`src/rtl/grayscale_pipe.sv`:
```
// RGB-to-grayscale streaming pipeline: channel expansion, BT.601-style weighting, frame FSM.
// Optional macro GS_BINARIZE_EN turns the last stage into a threshold (THRESH) binarizer.
module grayscale_pipe #(
  parameter int          R_W    = 5,
  parameter int          G_W    = 6,
  parameter int          B_W    = 5,
  parameter int unsigned NPIX   = 307200,
  parameter int          THRESH = 128
) (
  input  logic                     clk,
  input  logic                     rst_n,
  input  logic                     enable,
  input  logic                     in_valid,
  input  logic [R_W+G_W+B_W-1:0]   din,
  output logic                     in_ready,
  output logic [7:0]               dout,
  output logic                     out_valid,
  input  logic                     out_ready,
  output logic                     done
);

  localparam int P_W = R_W + G_W + B_W;
  localparam int CW  = $clog2(NPIX + 1);

  if (R_W < 1 || R_W > 8 || G_W < 1 || G_W > 8 || B_W < 1 || B_W > 8) begin : g_bad_width
    $error("grayscale_pipe: channel widths must be 1..8");
  end
  if (NPIX < 1) begin : g_bad_npix
    $error("grayscale_pipe: NPIX must be at least 1");
  end
  if (THRESH < 0 || THRESH > 256) begin : g_bad_thresh
    $error("grayscale_pipe: THRESH must be 0..256");
  end

  typedef enum logic [1:0] {
    IDLE  = 2'd0,
    RUN   = 2'd1,
    FLUSH = 2'd2,
    DONE  = 2'd3
  } state_t;

  state_t          state_q, state_d;
  logic [CW-1:0]   count_q;

  logic            s1_valid, s2_valid;
  logic [7:0]      s1_r, s1_g, s1_b;
  logic [15:0]     s2_pr, s2_pg, s2_pb;

  // A transfer happens on a rising edge where valid and ready are both 1;
  // ready never depends on valid, and adv freezes every stage while dout is held.
  logic adv, in_fire, abort, drained, last_xfer;

  assign adv       = !out_valid || out_ready;
  assign in_fire   = in_valid && in_ready;
  assign abort     = !enable && (state_q == RUN || state_q == FLUSH);
  assign drained   = !s1_valid && !s2_valid && !out_valid;
  assign last_xfer = (count_q == CW'(NPIX - 1));

  // Channel fields and MSB-first bit replication up to 8 bits
  logic [R_W-1:0] r_f;
  logic [G_W-1:0] g_f;
  logic [B_W-1:0] b_f;
  logic [7:0]     r8, g8, b8;

  assign r_f = din[P_W-1 -: R_W];
  assign g_f = din[G_W+B_W-1 -: G_W];
  assign b_f = din[B_W-1:0];

  for (genvar k = 0; k < 8; k++) begin : g_expand
    assign r8[7-k] = r_f[R_W-1-(k%R_W)];
    assign g8[7-k] = g_f[G_W-1-(k%G_W)];
    assign b8[7-k] = b_f[B_W-1-(k%B_W)];
  end

  logic [15:0] sum_d;
  logic [7:0]  gray_d, result_d;

  assign sum_d  = s2_pr + s2_pg + s2_pb;
  assign gray_d = 8'(sum_d >> 8);

`ifdef GS_BINARIZE_EN
  assign result_d = ({1'b0, gray_d} >= 9'(THRESH)) ? 8'hFF : 8'h00;
`else
  assign result_d = gray_d;
`endif

  // FSM: state register
  always_ff @(posedge clk) begin
    if (!rst_n) state_q <= IDLE;
    else        state_q <= state_d;
  end

  // FSM: next-state logic
  always_comb begin
    state_d = state_q;
    case (state_q)
      IDLE:    if (enable) state_d = RUN;
      RUN:     if (!enable) state_d = IDLE;
               else if (in_fire && last_xfer) state_d = FLUSH;
      FLUSH:   if (!enable) state_d = IDLE;
               else if (drained) state_d = DONE;
      DONE:    if (!enable) state_d = IDLE;
      default: state_d = IDLE;
    endcase
  end

  // FSM: outputs
  always_comb begin
    in_ready = 1'b0;
    done     = 1'b0;
    case (state_q)
      RUN:     in_ready = adv;
      DONE:    done = 1'b1;
      default: ;
    endcase
  end

  // Pixel counter stops at NPIX because RUN is left on the last transfer
  always_ff @(posedge clk) begin
    if (!rst_n)                          count_q <= '0;
    else if (state_q == IDLE && enable)  count_q <= '0;
    else if (state_q == RUN && in_fire)  count_q <= count_q + CW'(1);
  end

  always_ff @(posedge clk) begin
    if (!rst_n || abort) begin
      s1_valid  <= 1'b0;
      s2_valid  <= 1'b0;
      out_valid <= 1'b0;
    end else if (adv) begin
      s1_valid  <= in_fire;
      s2_valid  <= s1_valid;
      out_valid <= s2_valid;
    end
  end

  always_ff @(posedge clk) begin
    if (adv) begin
      s1_r  <= r8;
      s1_g  <= g8;
      s1_b  <= b8;
      s2_pr <= 16'(s1_r) * 16'd77;
      s2_pg <= 16'(s1_g) * 16'd150;
      s2_pb <= 16'(s1_b) * 16'd29;
    end
  end

  // dout only changes when a real pixel lands, so it stays stable between pixels
  always_ff @(posedge clk) begin
    if (!rst_n)               dout <= 8'h00;
    else if (adv && s2_valid) dout <= result_d;
  end

endmodule

```
`config.mk`:
```
export PLATFORM = asap7
export DESIGN_NAME = grayscale_pipe
export DESIGN_NICKNAME = d
export VERILOG_FILES = /design/src/rtl/grayscale_pipe.sv
export SDC_FILE = /design/constraint.sdc
export NUM_CORES = 1
export LEC_CHECK = 0
export ABC_AREA = 1
export BUFFER_PORTS_ARGS = -buffer_cell BUFx2_ASAP7_75t_R
export CORE_MARGIN = 2.5
export CORE_UTILIZATION = 45
export CORNER = WC
export CTS_CLUSTER_DIAMETER = 5
export CTS_CLUSTER_SIZE = 20
export DETAILED_ROUTE_END_ITERATION = 6
export PLACE_DENSITY = 0.67
export REMOVE_ABC_BUFFERS = 1
export SLEW_MARGIN = 20
export SYNTH_ARGS = -nofsm -noshare
export SYNTH_HDL_FRONTEND = slang
export SYNTH_SLANG_ARGS = --single-unit
export TNS_END_PERCENT = 5
```
`constraint.sdc`:
```
# times in ps, capacitances in fF
create_clock -name clk -period 930 [get_ports clk]
set_input_delay 186 -clock clk [delete_from_list [all_inputs] [get_ports clk]]
set_output_delay 186 -clock clk [all_outputs]
set_load 1 [all_outputs]
```
`asap7_excerpts/config.mk`:
```
# Excerpt of asap7/config.mk
# A value set with ?= is a default, which the design's own settings replace.
export DONT_USE_CELLS          = *x1p*_ASAP7* *xp*_ASAP7*
export DONT_USE_CELLS          += SDF* ICG*
export PLACE_DENSITY ?= 0.60
export MIN_ROUTING_LAYER       ?= M2
export MIN_CLK_ROUTING_LAYER   ?= M4
export MAX_ROUTING_LAYER       ?= M7
```
`asap7_excerpts/tech.lef`:
```
# Excerpt of asap7/lef/asap7_tech_1x_201209.lef
LAYER M2
  TYPE ROUTING ;
  DIRECTION HORIZONTAL ;
  WIDTH 0.018 ;
  PITCH 0.045 0.036 ;
END M2
LAYER M3
  TYPE ROUTING ;
  DIRECTION VERTICAL ;
  PITCH 0.036 ;
  WIDTH 0.018 ;
END M3
LAYER M4
  TYPE ROUTING ;
  DIRECTION HORIZONTAL ;
  PITCH 0.048 ;
  WIDTH 0.024 ;
END M4
LAYER M5
  TYPE ROUTING ;
  DIRECTION VERTICAL ;
  PITCH 0.048 ;
  WIDTH 0.024 ;
END M5
LAYER M6
  TYPE ROUTING ;
  DIRECTION HORIZONTAL ;
  PITCH 0.064 ;
  WIDTH 0.032 ;
END M6
LAYER M7
  TYPE ROUTING ;
  DIRECTION VERTICAL ;
  PITCH 0.064 ;
  WIDTH 0.032 ;
  TYPE ROUTING ;
  DIRECTION VERTICAL ;
END M7
# Excerpt of asap7/lef/asap7sc7p5t_28_R_1x_220121a.lef
SITE asap7sc7p5t
  CLASS CORE ;
  SIZE 0.054 BY 0.270 ;
END asap7sc7p5t
```
`asap7_excerpts/setRC.tcl`:
```
# Excerpt of asap7/setRC.tcl
# kohm/um and fF/um, for estimates until the routed wires are extracted.
set_layer_rc -layer M2 -resistance 4.62311E-02 -capacitance 1.84542E-01
set_layer_rc -layer M3 -resistance 3.63251E-02 -capacitance 1.53955E-01
set_layer_rc -layer M4 -resistance 2.03083E-02 -capacitance 1.89434E-01
set_layer_rc -layer M5 -resistance 1.93005E-02 -capacitance 1.71593E-01
set_layer_rc -layer M6 -resistance 1.18619E-02 -capacitance 1.76146E-01
set_layer_rc -layer M7 -resistance 1.25311E-02 -capacitance 1.47030E-01
set_wire_rc -signal -resistance 3.23151E-02 -capacitance 1.73323E-01
set_wire_rc -clock -resistance 5.13971E-02 -capacitance 1.44549E-01
```
`asap7_excerpts/cells.lib`:
```
/* Parts of the Liberty data used for synthesis and timing (excerpt, values as in the source). It
   holds, for a selection of cell families, the type with the most instances after synthesis of the
   first run. Some cells of the worst setup path after synthesis of the first run are included. Some
   of that path's arcs have their delay table, in full. Where several tables fit an arc's edges, the
   slowest sets its delay; tables that set no delay on this path are left out. Further tables are
   examples, with their first few index points only. Units and nominal conditions, the same in each
   file, are given once. Everything else is left out. */
/* asap7/lib/NLDM/asap7sc7p5t_AO_RVT_SS_nldm_211120.lib.gz */
library (asap7sc7p5t_AO_RVT_SS_nldm_211120) {
  delay_model : table_lookup;
  capacitive_load_unit (1,ff);
  leakage_power_unit : "1pW";
  time_unit : "1ps";
  voltage_unit : "1V";
  input_threshold_pct_fall : 50;
  input_threshold_pct_rise : 50;
  nom_temperature : 100;
  nom_voltage : 0.63;
  output_threshold_pct_fall : 50;
  output_threshold_pct_rise : 50;
  slew_lower_threshold_pct_fall : 10;
  slew_lower_threshold_pct_rise : 10;
  slew_upper_threshold_pct_fall : 90;
  slew_upper_threshold_pct_rise : 90;
  operating_conditions (PVT_0P63V_100C) {
    process : 1;
    temperature : 100;
    voltage : 0.63;
  }
  cell (AO21x1_ASAP7_75t_R) {
    area : 0.08748;
    leakage_power () {
      value : 1595.57;
    }
    pin (Y) {
      direction : output;
      function : "(A1 * A2) + (B)";
      max_capacitance : 46.08;
    }
    pin (A1) {
      direction : input;
      capacitance : 0.514506;
    }
    pin (A2) {
      direction : input;
      capacitance : 0.528252;
    }
    pin (B) {
      direction : input;
      capacitance : 0.529141;
    }
  }
}
/* asap7/lib/NLDM/asap7sc7p5t_INVBUF_RVT_SS_nldm_220122.lib.gz */
library (asap7sc7p5t_INVBUF_RVT_SS_nldm_211120) {
  cell (INVx1_ASAP7_75t_R) {
    area : 0.04374;
    leakage_power () {
      value : 707.158;
    }
    pin (Y) {
      direction : output;
      function : "!A";
      max_capacitance : 46.08;
    }
    pin (A) {
      direction : input;
      capacitance : 0.578766;
    }
  }
}
/* asap7/lib/NLDM/asap7sc7p5t_OA_RVT_SS_nldm_211120.lib.gz */
library (asap7sc7p5t_OA_RVT_SS_nldm_211120) {
  lu_table_template (delay_template_7x7_x1) {
    variable_1 : input_net_transition;
    variable_2 : total_output_net_capacitance;
  }
  cell (OA21x2_ASAP7_75t_R) {
    area : 0.10206;
    pin (Y) {
      direction : output;
      function : "(A1 * B) + (A2 * B)";
      max_capacitance : 92.16;
      timing () {
        related_pin : "B";
        timing_sense : positive_unate;
        timing_type : combinational;
        when : "(A1 * !A2)";
        cell_rise (delay_template_7x7_x1) {
          index_1 ("5, 10, 20, 40, 80, 160, 320");
          index_2 ("1.44, 2.88, 5.76, 11.52, 23.04, 46.08, 92.16");
          values ( \
            "31.3748, 37.1879, 47.3201, 66.2706, 103.404, 177.302, 324.842", \
            "32.7354, 38.5181, 48.6489, 67.6206, 104.745, 178.646, 326.18", \
            "35.238, 41.0318, 51.1656, 70.1338, 107.277, 181.18, 328.713", \
            "40.1875, 45.9779, 56.11, 75.0625, 112.223, 186.125, 333.661", \
            "48.4416, 54.4008, 64.7197, 83.7389, 120.904, 194.813, 342.381", \
            "60.4605, 66.692, 77.1917, 96.3661, 133.995, 207.638, 355.171", \
            "77.876, 84.6309, 95.6108, 115.022, 152.373, 226.569, 374.313" \
          );
        }
      }
    }
    pin (A1) {
      direction : input;
      capacitance : 0.513005;
    }
    pin (A2) {
      direction : input;
      capacitance : 0.542924;
    }
    pin (B) {
      direction : input;
      capacitance : 0.531608;
    }
  }
}
/* asap7/lib/NLDM/asap7sc7p5t_SEQ_RVT_SS_nldm_220123.lib */
library (asap7sc7p5t_SEQ_RVT_SS_nldm_220123) {
  power_lut_template (passive_power_template_7x1) {
    variable_1 : input_transition_time;
  }
  cell (DFFHQNx1_ASAP7_75t_R) {
    area : 0.2916;
    leakage_power () {
      value : 3148.24;
    }
    pin (QN) {
      direction : output;
      function : "IQN";
      max_capacitance : 46.08;
    }
    pin (CLK) {
      direction : input;
      capacitance : 0.446638;
      internal_power () {
        when : "(!D * !QN)";
        fall_power (passive_power_template_7x1) {
          index_1 ("5, 10");
          values ( \
            "0.451302, 0.449199" \
          );
        }
      }
    }
    pin (D) {
      direction : input;
      capacitance : 0.524726;
    }
    ff (IQN,IQNN) {
      clocked_on : "CLK";
      next_state : "!D";
    }
  }
}
/* asap7/lib/NLDM/asap7sc7p5t_SIMPLE_RVT_SS_nldm_211120.lib.gz */
library (asap7sc7p5t_SIMPLE_RVT_SS_nldm_211120) {
  lu_table_template (delay_template_7x7_x1) {
    variable_1 : input_net_transition;
    variable_2 : total_output_net_capacitance;
  }
  power_lut_template (power_template_7x7_x1) {
    variable_1 : input_transition_time;
    variable_2 : total_output_net_capacitance;
  }
  cell (NAND2x1_ASAP7_75t_R) {
    area : 0.08748;
    leakage_power () {
      value : 1019.9;
    }
    pin (Y) {
      direction : output;
      function : "(!A) + (!B)";
      max_capacitance : 46.08;
      timing () {
        related_pin : "A";
        timing_sense : negative_unate;
        timing_type : combinational;
        cell_rise (delay_template_7x7_x1) {
          index_1 ("5, 10, 20, 40, 80, 160, 320");
          index_2 ("0.72, 1.44, 2.88, 5.76, 11.52, 23.04, 46.08");
          values ( \
            "15.0962, 19.883, 29.2549, 47.7918, 84.6969, 158.391, 305.688", \
            "16.7544, 21.5823, 30.9931, 49.4975, 86.3887, 160.096, 307.408", \
            "20.3222, 25.1208, 34.5319, 53.1347, 90.0094, 163.691, 310.89", \
            "27.0473, 32.5429, 42.1174, 60.3528, 97.3364, 171.251, 318.23", \
            "36.5192, 44.0199, 56.3233, 75.6876, 112.783, 186.234, 333.076", \
            "49.6106, 59.9014, 76.6312, 102.907, 143.096, 216.843, 363.528", \
            "67.8863, 81.7722, 104.887, 140.586, 195.538, 278.349, 425.004" \
          );
        }
      }
    }
    pin (A) {
      direction : input;
      capacitance : 0.924899;
    }
    pin (B) {
      direction : input;
      capacitance : 0.924444;
    }
  }
  cell (NOR2x1_ASAP7_75t_R) {
    area : 0.08748;
    leakage_power () {
      value : 1352.53;
    }
    pin (Y) {
      direction : output;
      function : "(!A * !B)";
      max_capacitance : 46.08;
      internal_power () {
        related_pin : "B";
        rise_power (power_template_7x7_x1) {
          index_1 ("5, 10");
          index_2 ("0.72, 1.44");
          values ( \
            "0.179063, 0.181669", \
            "0.174262, 0.177388" \
          );
        }
      }
    }
    pin (A) {
      direction : input;
      capacitance : 0.940205;
    }
    pin (B) {
      direction : input;
      capacitance : 0.955654;
    }
  }
  cell (XNOR2x2_ASAP7_75t_R) {
    area : 0.16038;
    pin (Y) {
      direction : output;
      function : "(A * B) + (!A * !B)";
      max_capacitance : 92.16;
      timing () {
        related_pin : "A";
        timing_sense : negative_unate;
        timing_type : combinational;
        when : "!B";
        cell_fall (delay_template_7x7_x1) {
          index_1 ("5, 10, 20, 40, 80, 160, 320");
          index_2 ("1.44, 2.88, 5.76, 11.52, 23.04, 46.08, 92.16");
          values ( \
            "50.7673, 56.3379, 65.3392, 80.7869, 109.402, 165.441, 277.077", \
            "52.5217, 58.1019, 67.1152, 82.5435, 111.156, 167.175, 278.821", \
            "55.9613, 61.532, 70.52, 85.9452, 114.58, 170.627, 282.257", \
            "62.1239, 67.681, 76.6786, 92.1107, 120.769, 176.804, 288.444", \
            "70.9354, 76.5282, 85.5282, 100.951, 129.561, 185.586, 297.196", \
            "83.8612, 89.4026, 98.4174, 113.812, 142.421, 198.468, 310.076", \
            "102.893, 108.437, 117.478, 132.947, 161.579, 217.725, 329.188" \
          );
        }
      }
    }
    pin (A) {
      direction : input;
      capacitance : 0.902191;
    }
    pin (B) {
      direction : input;
      capacitance : 0.858791;
    }
  }
}
```
# Word level (Yosys, flattened, before mapping)
# Index checks and enable logic that the tools add are counted.
[word_totals]
elab_cells = 55
output_inout_bits = 11
regBits = 99
input_bits = 21
[classes]
multipliers = 3
reduce_logical = 19
n_addsub = 3
eq_ne = 8
bitwise = 1
n_mux = 9
[ops]
columns = ["op", "n"]
rows = [
  ["$mul 8x7->15 const B", 2],
  ["$add 19x1->19 const B", 1],
  ["$eq 19x19->1 const B", 1],
  ["$add 15x16->16", 1],
  ["$add 16x13->16", 1],
  ["$mul 8x5->13 const B", 1],
  ["$mux 2", 6],
  ["$logic_and 1x1->1", 8],
  ["$pmux 2 s4", 1],
  ["$logic_not 1->1", 5],
  ["$eq 2x2->1 const B", 2],
  ["$ne 2x2->1 const B", 2],
  ["$reduce_and 4->1", 1],
  ["$logic_or 1x1->1", 3],
  ["$ne 3x2->1 const B", 1],
  ["$ne 3x3->1 const B", 1],
  ["$eq 2x1->1 const B", 1],
  ["$logic_not 2->1", 1],
  ["$mux 1", 2],
  ["$reduce_or 2->1", 1],
  ["$not 1->1", 1],
]

# Logic depth before layout (Yosys ltp)
# Gate-level depths: netlist of the first run.
[depth]
word_depth = 8
mapped_depth = 17
depth_no_buf = 16

# Worst setup path before layout of the first run
# No wires, ideal clock.
[synth_timing]
kind = "flip-flop to flip-flop"
startpoint = "reg s1_b[5]"
endpoint = "reg s2_pb[9]"
t_arrival_ps = 779.2
setup_slack_ps = 122.2
synth_period_minus_slack_ps = 807.8
path_stages_with_launch = 16
t_required_ps = 901.4
setup_time_ps = 28.6
path_cell_list = "DFFHQNx1 > BUFx2 > INVx1 > FAx1 > XNOR2x2 > NAND2x1 > XNOR2x2 > AND2x2 > AO32x1 > BUFx2 > FAx1 > INVx1 > NAND2x1 > AO21x1 > AO21x1 > OA21x2"
[synth_between]
elab_chain_len = 1
[synth_lines]
columns = ["element", "line", "text"]
rows = [
  ["start: declaration", "46", "logic [7:0] s1_r, s1_g, s1_b;"],
  ["start signal: assignment", "141", "s1_b <= b8;"],
  ["$mul 8x5->13", "144", "s2_pb <= 16'(s1_b) * 16'd29;"],
  ["end signal: assignment", "144", ""],
  ["end: declaration", "47", "logic [15:0] s2_pr, s2_pg, s2_pb;"],
]
# Every way passes these cells.
# A chain may end at the register's enable or synchronous reset.

# Worst setup path after layout of the first run
[layout_timing]
startpoint = "reg s1_b[5]"
endpoint = "reg s2_pb[10]"
# Same word-level chain as after synthesis.

# The excerpt's cells in the synthesized netlist of the first run
[synth_cell_usage]
columns = ["lib_cell", "n", "area_um2"]
rows = [
  ["INVx1", 154, 6.736],
  ["DFFHQNx1", 91, 26.536],
  ["NOR2x1", 86, 7.523],
  ["AO21x1", 83, 7.261],
  ["NAND2x1", 71, 6.211],
  ["OA21x2", 41, 4.184],
  ["XNOR2x2", 20, 3.208],
  ["types not in the excerpt (37)", 414, 50.666],
  ["all cells", 960, 112.324],
]

# Cell delays on the worst setup path before layout of the first run
# No wires, ideal clock.
[synth_launch]
kind = "flip-flop to flip-flop"
launch_clock_arrival_ps = 0.0
[synth_arcs]
columns = ["lib_cell", "pins", "edges", "input_transition_ps", "fanout", "load_fF", "arc_delay_ps"]
rows = [
  ["DFFHQNx1", "CLK to QN", "rise to fall", 0.0, 2, 2.18, 82.2],
  ["BUFx2", "A to Y", "fall to fall", 47.8, 7, 5.27, 53.5],
  ["INVx1", "A to Y", "fall to rise", 33.8, 8, 7.59, 64.6],
  ["FAx1", "A to SN", "rise to rise", 111.8, 3, 2.31, 121.6],
  ["XNOR2x2", "A to Y", "rise to fall", 131.7, 3, 2.15, 82.0],
  ["NAND2x1", "B to Y", "fall to rise", 24.3, 1, 0.90, 20.0],
  ["XNOR2x2", "A to Y", "rise to fall", 34.5, 2, 1.34, 60.0],
  ["AND2x2", "B to Y", "fall to fall", 18.4, 1, 0.37, 29.7],
  ["AO32x1", "B2 to Y", "fall to fall", 10.4, 1, 0.51, 43.0],
  ["BUFx2", "A to Y", "fall to fall", 16.6, 1, 1.40, 31.6],
  ["FAx1", "CI to CON", "fall to rise", 14.8, 2, 1.97, 47.0],
  ["INVx1", "A to Y", "rise to fall", 88.4, 1, 0.89, 27.1],
  ["NAND2x1", "A to Y", "fall to rise", 29.2, 1, 0.53, 22.1],
  ["AO21x1", "A2 to Y", "rise to rise", 22.3, 2, 1.40, 34.8],
  ["AO21x1", "A2 to Y", "rise to rise", 26.6, 1, 0.53, 29.7],
  ["OA21x2", "B to Y", "rise to rise", 15.1, 1, 0.52, 30.3],
]
[synth_capture]
t_arrival_ps = 779.2
t_required_ps = 901.4
setup_slack_ps = 122.2

==> results.sh, run 1 <==
export IMPL_netlist_area_sq_um=112
export IMPL_maxSlewViolCount=0
export IMPL_rr_endpoint="s2_pb[10]$_DFFE_PP_"
export IMPL_ir_drop_mv=2.53
export IMPL_placementRows=57
export IMPL_crit_path_end_kind="register"
export IMPL_vias=6931
export IMPL_crit_buf_inv=3
export IMPL_worst_pin_slew_ps=206
export IMPL_cts_tree="built"
export IMPL_cts_resized=0
export IMPL_grt_pass1_vias=6390
export IMPL_syn2layout_area_growth_pct=4.80
export IMPL_finalHoldViolCount=0
export IMPL_p_leak_nw=1280
export IMPL_clockRootBuffer="BUFx4"
export IMPL_p_per_area_nw_per_um2=4540
export IMPL_crit_family="adder cells"
export IMPL_drt_wl_total_mm=1.76
export IMPL_async_reset_ff_share_pct=0
export IMPL_num_antenna_cells=0
export IMPL_hold_end="s2_pb[11]$_DFFE_PP_"
export IMPL_slew_headroom_pct=35.7
export IMPL_synthCells=960
export IMPL_crit_slowest_cell="FAx1"
export IMPL_io_buffers=31
export IMPL_overflow=0
export IMPL_rsz0062_at_grt="no"
export IMPL_holdPathStages=1
export IMPL_reg2reg_setup_slack_ps=105
export IMPL_yosysUniqueCellTypes=44
export IMPL_arrival_ps=901
export IMPL_setup_ws_ps=105
export IMPL_fin_util_pct=48.7
export IMPL_total_power_uw=535
export IMPL_dp_hpwl_mm=1.45
export IMPL_status="complete, no violations"
export IMPL_synth_area_per_cell_sq_um=0.117
export IMPL_gp_congestion=0.552
export IMPL_drv_cap=0
export IMPL_clk_pin_slew_ps=45
export IMPL_die_x_um=20.8
export IMPL_startpoint_type="register"
export IMPL_final_common_cell="INVx1"
export IMPL_cts_setup_buffers=0
export IMPL_worstPathRequired_ps=1006
export IMPL_ys_flop_type="DFFHQNx1"
export IMPL_finalSetupViolations=0
export IMPL_worstPathMaxFanout=8
export IMPL_viasPerCell=6.34
export IMPL_cts_hold_fix_buffers=0
export IMPL_numCtsBuffers=9
export IMPL_route_detailed_drc=0
export IMPL_ys_warnings_count=1
export IMPL_worstPathCellList="INVx1 -> FAx1 -> FAx1 -> AND2x2 -> INVx1 -> OA21x2 -> INVx1 -> AO21x1 -> AO21x1 -> XOR2x2 -> AO21x1"
export IMPL_coreArea_sq_um=242
export IMPL_drive_above_1_share_pct=28.8
export IMPL_design_die_area_sq_um=433
export IMPL_grt_pass1_wl_mm=3.00
export IMPL_max_freq_mhz=1210
export IMPL_reg2regPathDepth=11
export IMPL_ant_nets=0
export IMPL_cts_sinks=91
export IMPL_ys_seq_elements=91
export IMPL_start_util_pct=46.4
export IMPL_timing_rr_start="s1_b[5]$_DFFE_PP_"
export IMPL_cts_max_level=3
export IMPL_routedWlPerCell_um=1.61
export IMPL_first_iter_violations=158
export IMPL_clk_path_buf_depth=2
export IMPL_io_pins=32
export IMPL_slowest_delay_ps=182
export IMPL_critical_path_class="register to register"
export IMPL_fin_crit_ps=825
export IMPL_clock_latency_ps=99
export IMPL_final_setup_skew_ps=8.22
export IMPL_fin_nets=1030
export IMPL_die_h_um=20.8
export IMPL_grt_total_usage_pct=5.12
export IMPL_min_from="s2_pb[11]$_DFFE_PP_"
export IMPL_fin_crit_sh_pct=88.7
export IMPL_grt_start_max_net_pins=64
export IMPL_drt_first_pass_iters=3
export IMPL_ys_seq_area_share_pct=23.6
export IMPL_pre_cts_slack_ps=109
export IMPL_layout_common_cells="INVx1 (154), DFFHQNx1 (91), NOR2x1 (86)"
export IMPL_min_path_type="register to register"
flip-flops by register name, indices dropped and copies added (netlist names):
signal,cells
s1_r,5
count_q,19
s2_pr,15
out_valid,1
s1_b,5
s1_valid,1
state_q,2
s2_pg,15
s2_valid,1
s2_pb,13
dout,8
s1_g,6
worst max-delay path by stage:
stage	start	to	slack, ps	depth (start not counted)
3_3_place_gp	s1_b[5]$_DFFE_PP_	s2_pb[10]$_DFFE_PP_	127	11
6_report	s1_b[5]$_DFFE_PP_	s2_pb[10]$_DFFE_PP_	105	11
2_1_floorplan	out_ready	count_q[12]$_SDFFE_PP0P_	-6	13
4_1_cts	s1_b[5]$_DFFE_PP_	s2_pb[10]$_DFFE_PP_	101	11
3_5_place_dp	s1_b[5]$_DFFE_PP_	s2_pb[10]$_DFFE_PP_	109	11
5_1_grt	s1_b[5]$_DFFE_PP_	s2_pb[10]$_DFFE_PP_	76	11
synth_stat cells, drive strengths merged, types with 5 or more instances:
cell type  number  area (sq um)
FA             35          7.14
OR2             6         0.525
OAI21          40          4.67
AND3           41          3.60
OR3            16          1.40
AOI21          46          5.37
XNOR2          23          3.73
NOR2           89          7.96
OA21           41          4.18
XOR2           56          8.98
INV           165          7.45
BUF            34          3.05
DFFHQN         91          26.5
NAND3          11          2.03
AND2           69          6.15
NAND2          84          8.11
AO21           83          7.26
AND4            5         0.510
final cells by class:
cell class,instances,area [sq um]
tap,114,3.32
sequential,91,26.5
inverter,165,7.46
multi-input combinational,670,75.3
fill,1301,124
clock inverter,5,0.889
timing repair buffer,37,2.74
clock buffer,11,1.47
where the power goes:
part / switching [mW] / internal (mW)
Clock: 0.0340 / 0.0263
Sequential: 0.00954 / 0.118
Combinational: 0.173 / 0.172
Total: 0.217 / 0.317
routing by layer:
metal / vias to the layer above / wire (um) / GRT usage (%) / part of all wire (%)
M1: 2974 / - / - / -
M2: 3770 / 831 / 13.2 / 47
M3: 164 / 793 / 9.18 / 45
M4: 23 / 100 / 1.25 / 5.7
M5: 0 / 32 / 1.25 / 1.8
M6: 0 / 0 / 0 / 0
M7: - / 0 / 0 / 0
logic make-up (layout without fill, tap and decap cells):
logic type | count (synthesis) | in the layout | synth area share (%)
AOI/OAI and AO/OA | 225 | 225 | 21.1
DFF | 91 | 91 | 23.6
adders and majority gates | 39 | 39 | 6.83
and+or+nand+nor | 327 | 327 | 27.8
xor gates and xnor gates | 79 | 79 | 11.3
buffers and inverters | 199 | 218 | 9.35
metrics by stage:
| step | TNS (ps) | std cells | hold slack, ps | cell area [sq um] |
|---|---|---|---|---|
| global route | 0 | 1093 | 80.5 | 118 |
| detailed placement | 0 | 1077 | 78.2 | 115 |
| floorplan | -7.57 | 926 | 74.5 | 109 |
| global placement | 0 | 1077 | 77.6 | 115 |
| finish | 0 | 1093 | 76.8 | 118 |
| CTS | 0 | 1093 | 77.9 | 118 |
(Power assumes the default switching activity.)
==> run 2, diff against run 1 <==
Settings changed: CORE_MARGIN 2.5 to not set.
==> results.sh, run 2 (synthesis results as in run 1) <==
export IMPL_status="complete, no violations"
export IMPL_vias=7012
export IMPL_die_h_um=17.8
export IMPL_num_antenna_cells=0
export IMPL_maxSlewViolCount=0
export IMPL_rsz0062_at_grt="no"
export IMPL_drt_first_pass_iters=2
export IMPL_worstPathMaxFanout=8
export IMPL_coreArea_sq_um=247
export IMPL_startpoint_type="register"
export IMPL_total_power_uw=540
export IMPL_grt_pass1_vias=6556
export IMPL_clk_pin_slew_ps=49
export IMPL_drv_cap=0
export IMPL_viasPerCell=6.40
export IMPL_switching_share_pct=41.1
export IMPL_io_buffers=31
export IMPL_dp_hpwl_mm=1.41
export IMPL_max_freq_mhz=1220
export IMPL_fin_crit_ps=820
export IMPL_drive_above_1_share_pct=28.8
export IMPL_clock_latency_ps=101
export IMPL_largest_reg_flops=19
export IMPL_ant_nets=0
export IMPL_cp_startpoint="s1_b[5]$_DFFE_PP_"
export IMPL_cts_hold_fix_buffers=0
export IMPL_numCtsBuffers=9
export IMPL_design_die_area_sq_um=317
export IMPL_start_util_pct=45.5
export IMPL_cts_sinks=91
export IMPL_reg2regPathDepth=11
export IMPL_top_register="count_q"
export IMPL_cts_resized=0
export IMPL_placementRows=58
export IMPL_worstPathRequired_ps=1009
export IMPL_clk_path_buf_depth=2
export IMPL_crit_path_end_kind="register"
export IMPL_routedWlPerCell_um=1.59
export IMPL_worst_pin_slew_ps=230
export IMPL_cts_setup_buffers=0
export IMPL_finalHoldViolCount=0
export IMPL_slew_headroom_pct=28.0
export IMPL_arrival_ps=898
export IMPL_clockRootBuffer="BUFx4"
export IMPL_drt_wl_total_mm=1.75
export IMPL_holdPathStages=1
export IMPL_clkPwrFrac_pct=11.9
export IMPL_final_setup_skew_ps=8.83
export IMPL_critical_path_class="register to register"
export IMPL_total_switching_power_uw=222
export IMPL_whs_ps=77.1
export IMPL_first_iter_violations=163
export IMPL_p_leak_nw=1280
export IMPL_reg_top3="count_q (19), s2_pg (15), s2_pr (15)"
export IMPL_grt_total_usage_pct=6.94
export IMPL_pwr_share_seq_pct=23.7
export IMPL_min_path_type="register to register"
export IMPL_cts_tree="built"
export IMPL_min_from="s2_pb[11]$_DFFE_PP_"
export IMPL_final_common_cell="INVx1"
export IMPL_io_pins=32
export IMPL_layout_common_cells="INVx1 (154), DFFHQNx1 (91), NOR2x1 (86)"
export IMPL_overflow=0
export IMPL_p_int_uw=317
export IMPL_ir_drop_mv=2.23
export IMPL_cts_max_level=3
export IMPL_finalSetupViolations=0
export IMPL_design_area_sq_um=118
export IMPL_fin_nets=1030
export IMPL_grt_start_max_net_pins=55
export IMPL_rr_endpoint="s2_pb[10]$_DFFE_PP_"
export IMPL_reg2reg_setup_slack_ps=110
export IMPL_grt_pass1_wl_mm=2.99
export IMPL_hold_end="s2_pb[11]$_DFFE_PP_"
export IMPL_p_per_area_nw_per_um2=4570
export IMPL_power_frac_comb_pct=64.4
export IMPL_die_x_um=17.8
export IMPL_route_detailed_drc=0
export IMPL_gp_congestion=0.568
export IMPL_syn2layout_area_growth_pct=5.31
export IMPL_fin_util_pct=47.9
export IMPL_fin_crit_sh_pct=88.1
export IMPL_timing_rr_start="s1_b[5]$_DFFE_PP_"
export IMPL_placed_area_sq_um=115
## run 2: final cells by class
cell class / count / area (sq um)
multi-input cells: 670 / 75.3
clock inverters: 6 / 1.53
flip-flops and latches: 91 / 26.5
repair buffers: 37 / 2.73
clock buffers: 10 / 1.36
well taps: 116 / 3.38
inverters: 165 / 7.46
fillers: 1330 / 129
## run 2: power groups by stage
| stage | Clock (mW) | Combinational, mW | Sequential, mW |
|---|---|---|---|
| finish | 0.0644 | 0.348 | 0.128 |
| global route | 0.0690 | 0.368 | 0.129 |
| CTS | 0.0658 | 0.350 | 0.128 |
| detailed placement | 0 | 0.349 | 0.132 |
| global placement | 0 | 0.347 | 0.132 |
| floorplan | 0 | 0.320 | 0.131 |
## run 2: per-stage QoR
| step | TNS [ps] | instances | setup slack [ps] |
|---|---|---|---|
| 4_1_cts | 0 | 1095 | 105 |
| 3_5_place_dp | 0 | 1079 | 113 |
| 6_report | 0 | 1095 | 110 |
| 3_3_place_gp | 0 | 1079 | 131 |
| 5_1_grt | 0 | 1095 | 68.0 |
| 2_1_floorplan | -7.57 | 926 | -6.27 |
## run 2: worst max path at each step
| stage | endpoint | slack [ps] | depth (start not counted) |
|---|---|---|---|
| 6_report | s2_pb[10]$_DFFE_PP_ | 110 | 11 |
| 5_1_grt | s2_pb[10]$_DFFE_PP_ | 68 | 11 |
| 4_1_cts | s2_pb[10]$_DFFE_PP_ | 105 | 11 |
| 3_5_place_dp | s2_pb[10]$_DFFE_PP_ | 113 | 11 |
| 3_3_place_gp | s2_pb[10]$_DFFE_PP_ | 131 | 11 |
| 2_1_floorplan | count_q[12]$_SDFFE_PP0P_ | -6 | 13 |
## run 2: per-layer routing
| metal | routed length (um) | part of all wire, % | track usage (%) | up-vias |
|---|---|---|---|---|
| M7 | 0 | 0 | 0 | - |
| M6 | 0 | 0 | 0 | 0 |
| M5 | 25 | 1.4 | 1.53 | 0 |
| M4 | 80 | 4.6 | 1.31 | 20 |
| M3 | 840 | 48 | 13.5 | 196 |
| M2 | 798 | 46 | 17.5 | 3823 |
| M1 | - | - | - | 2973 |
## run 2: worst max-delay path: stages, from the launching register on
cell and delay, ps:
DFFHQNx1 135, INVx1 66, FAx1 179, FAx1 153
AND2x2 60, INVx1 15, OA21x2 33, INVx1 16
AO21x1 33, AO21x1 34, XOR2x2 49, AO21x1 26
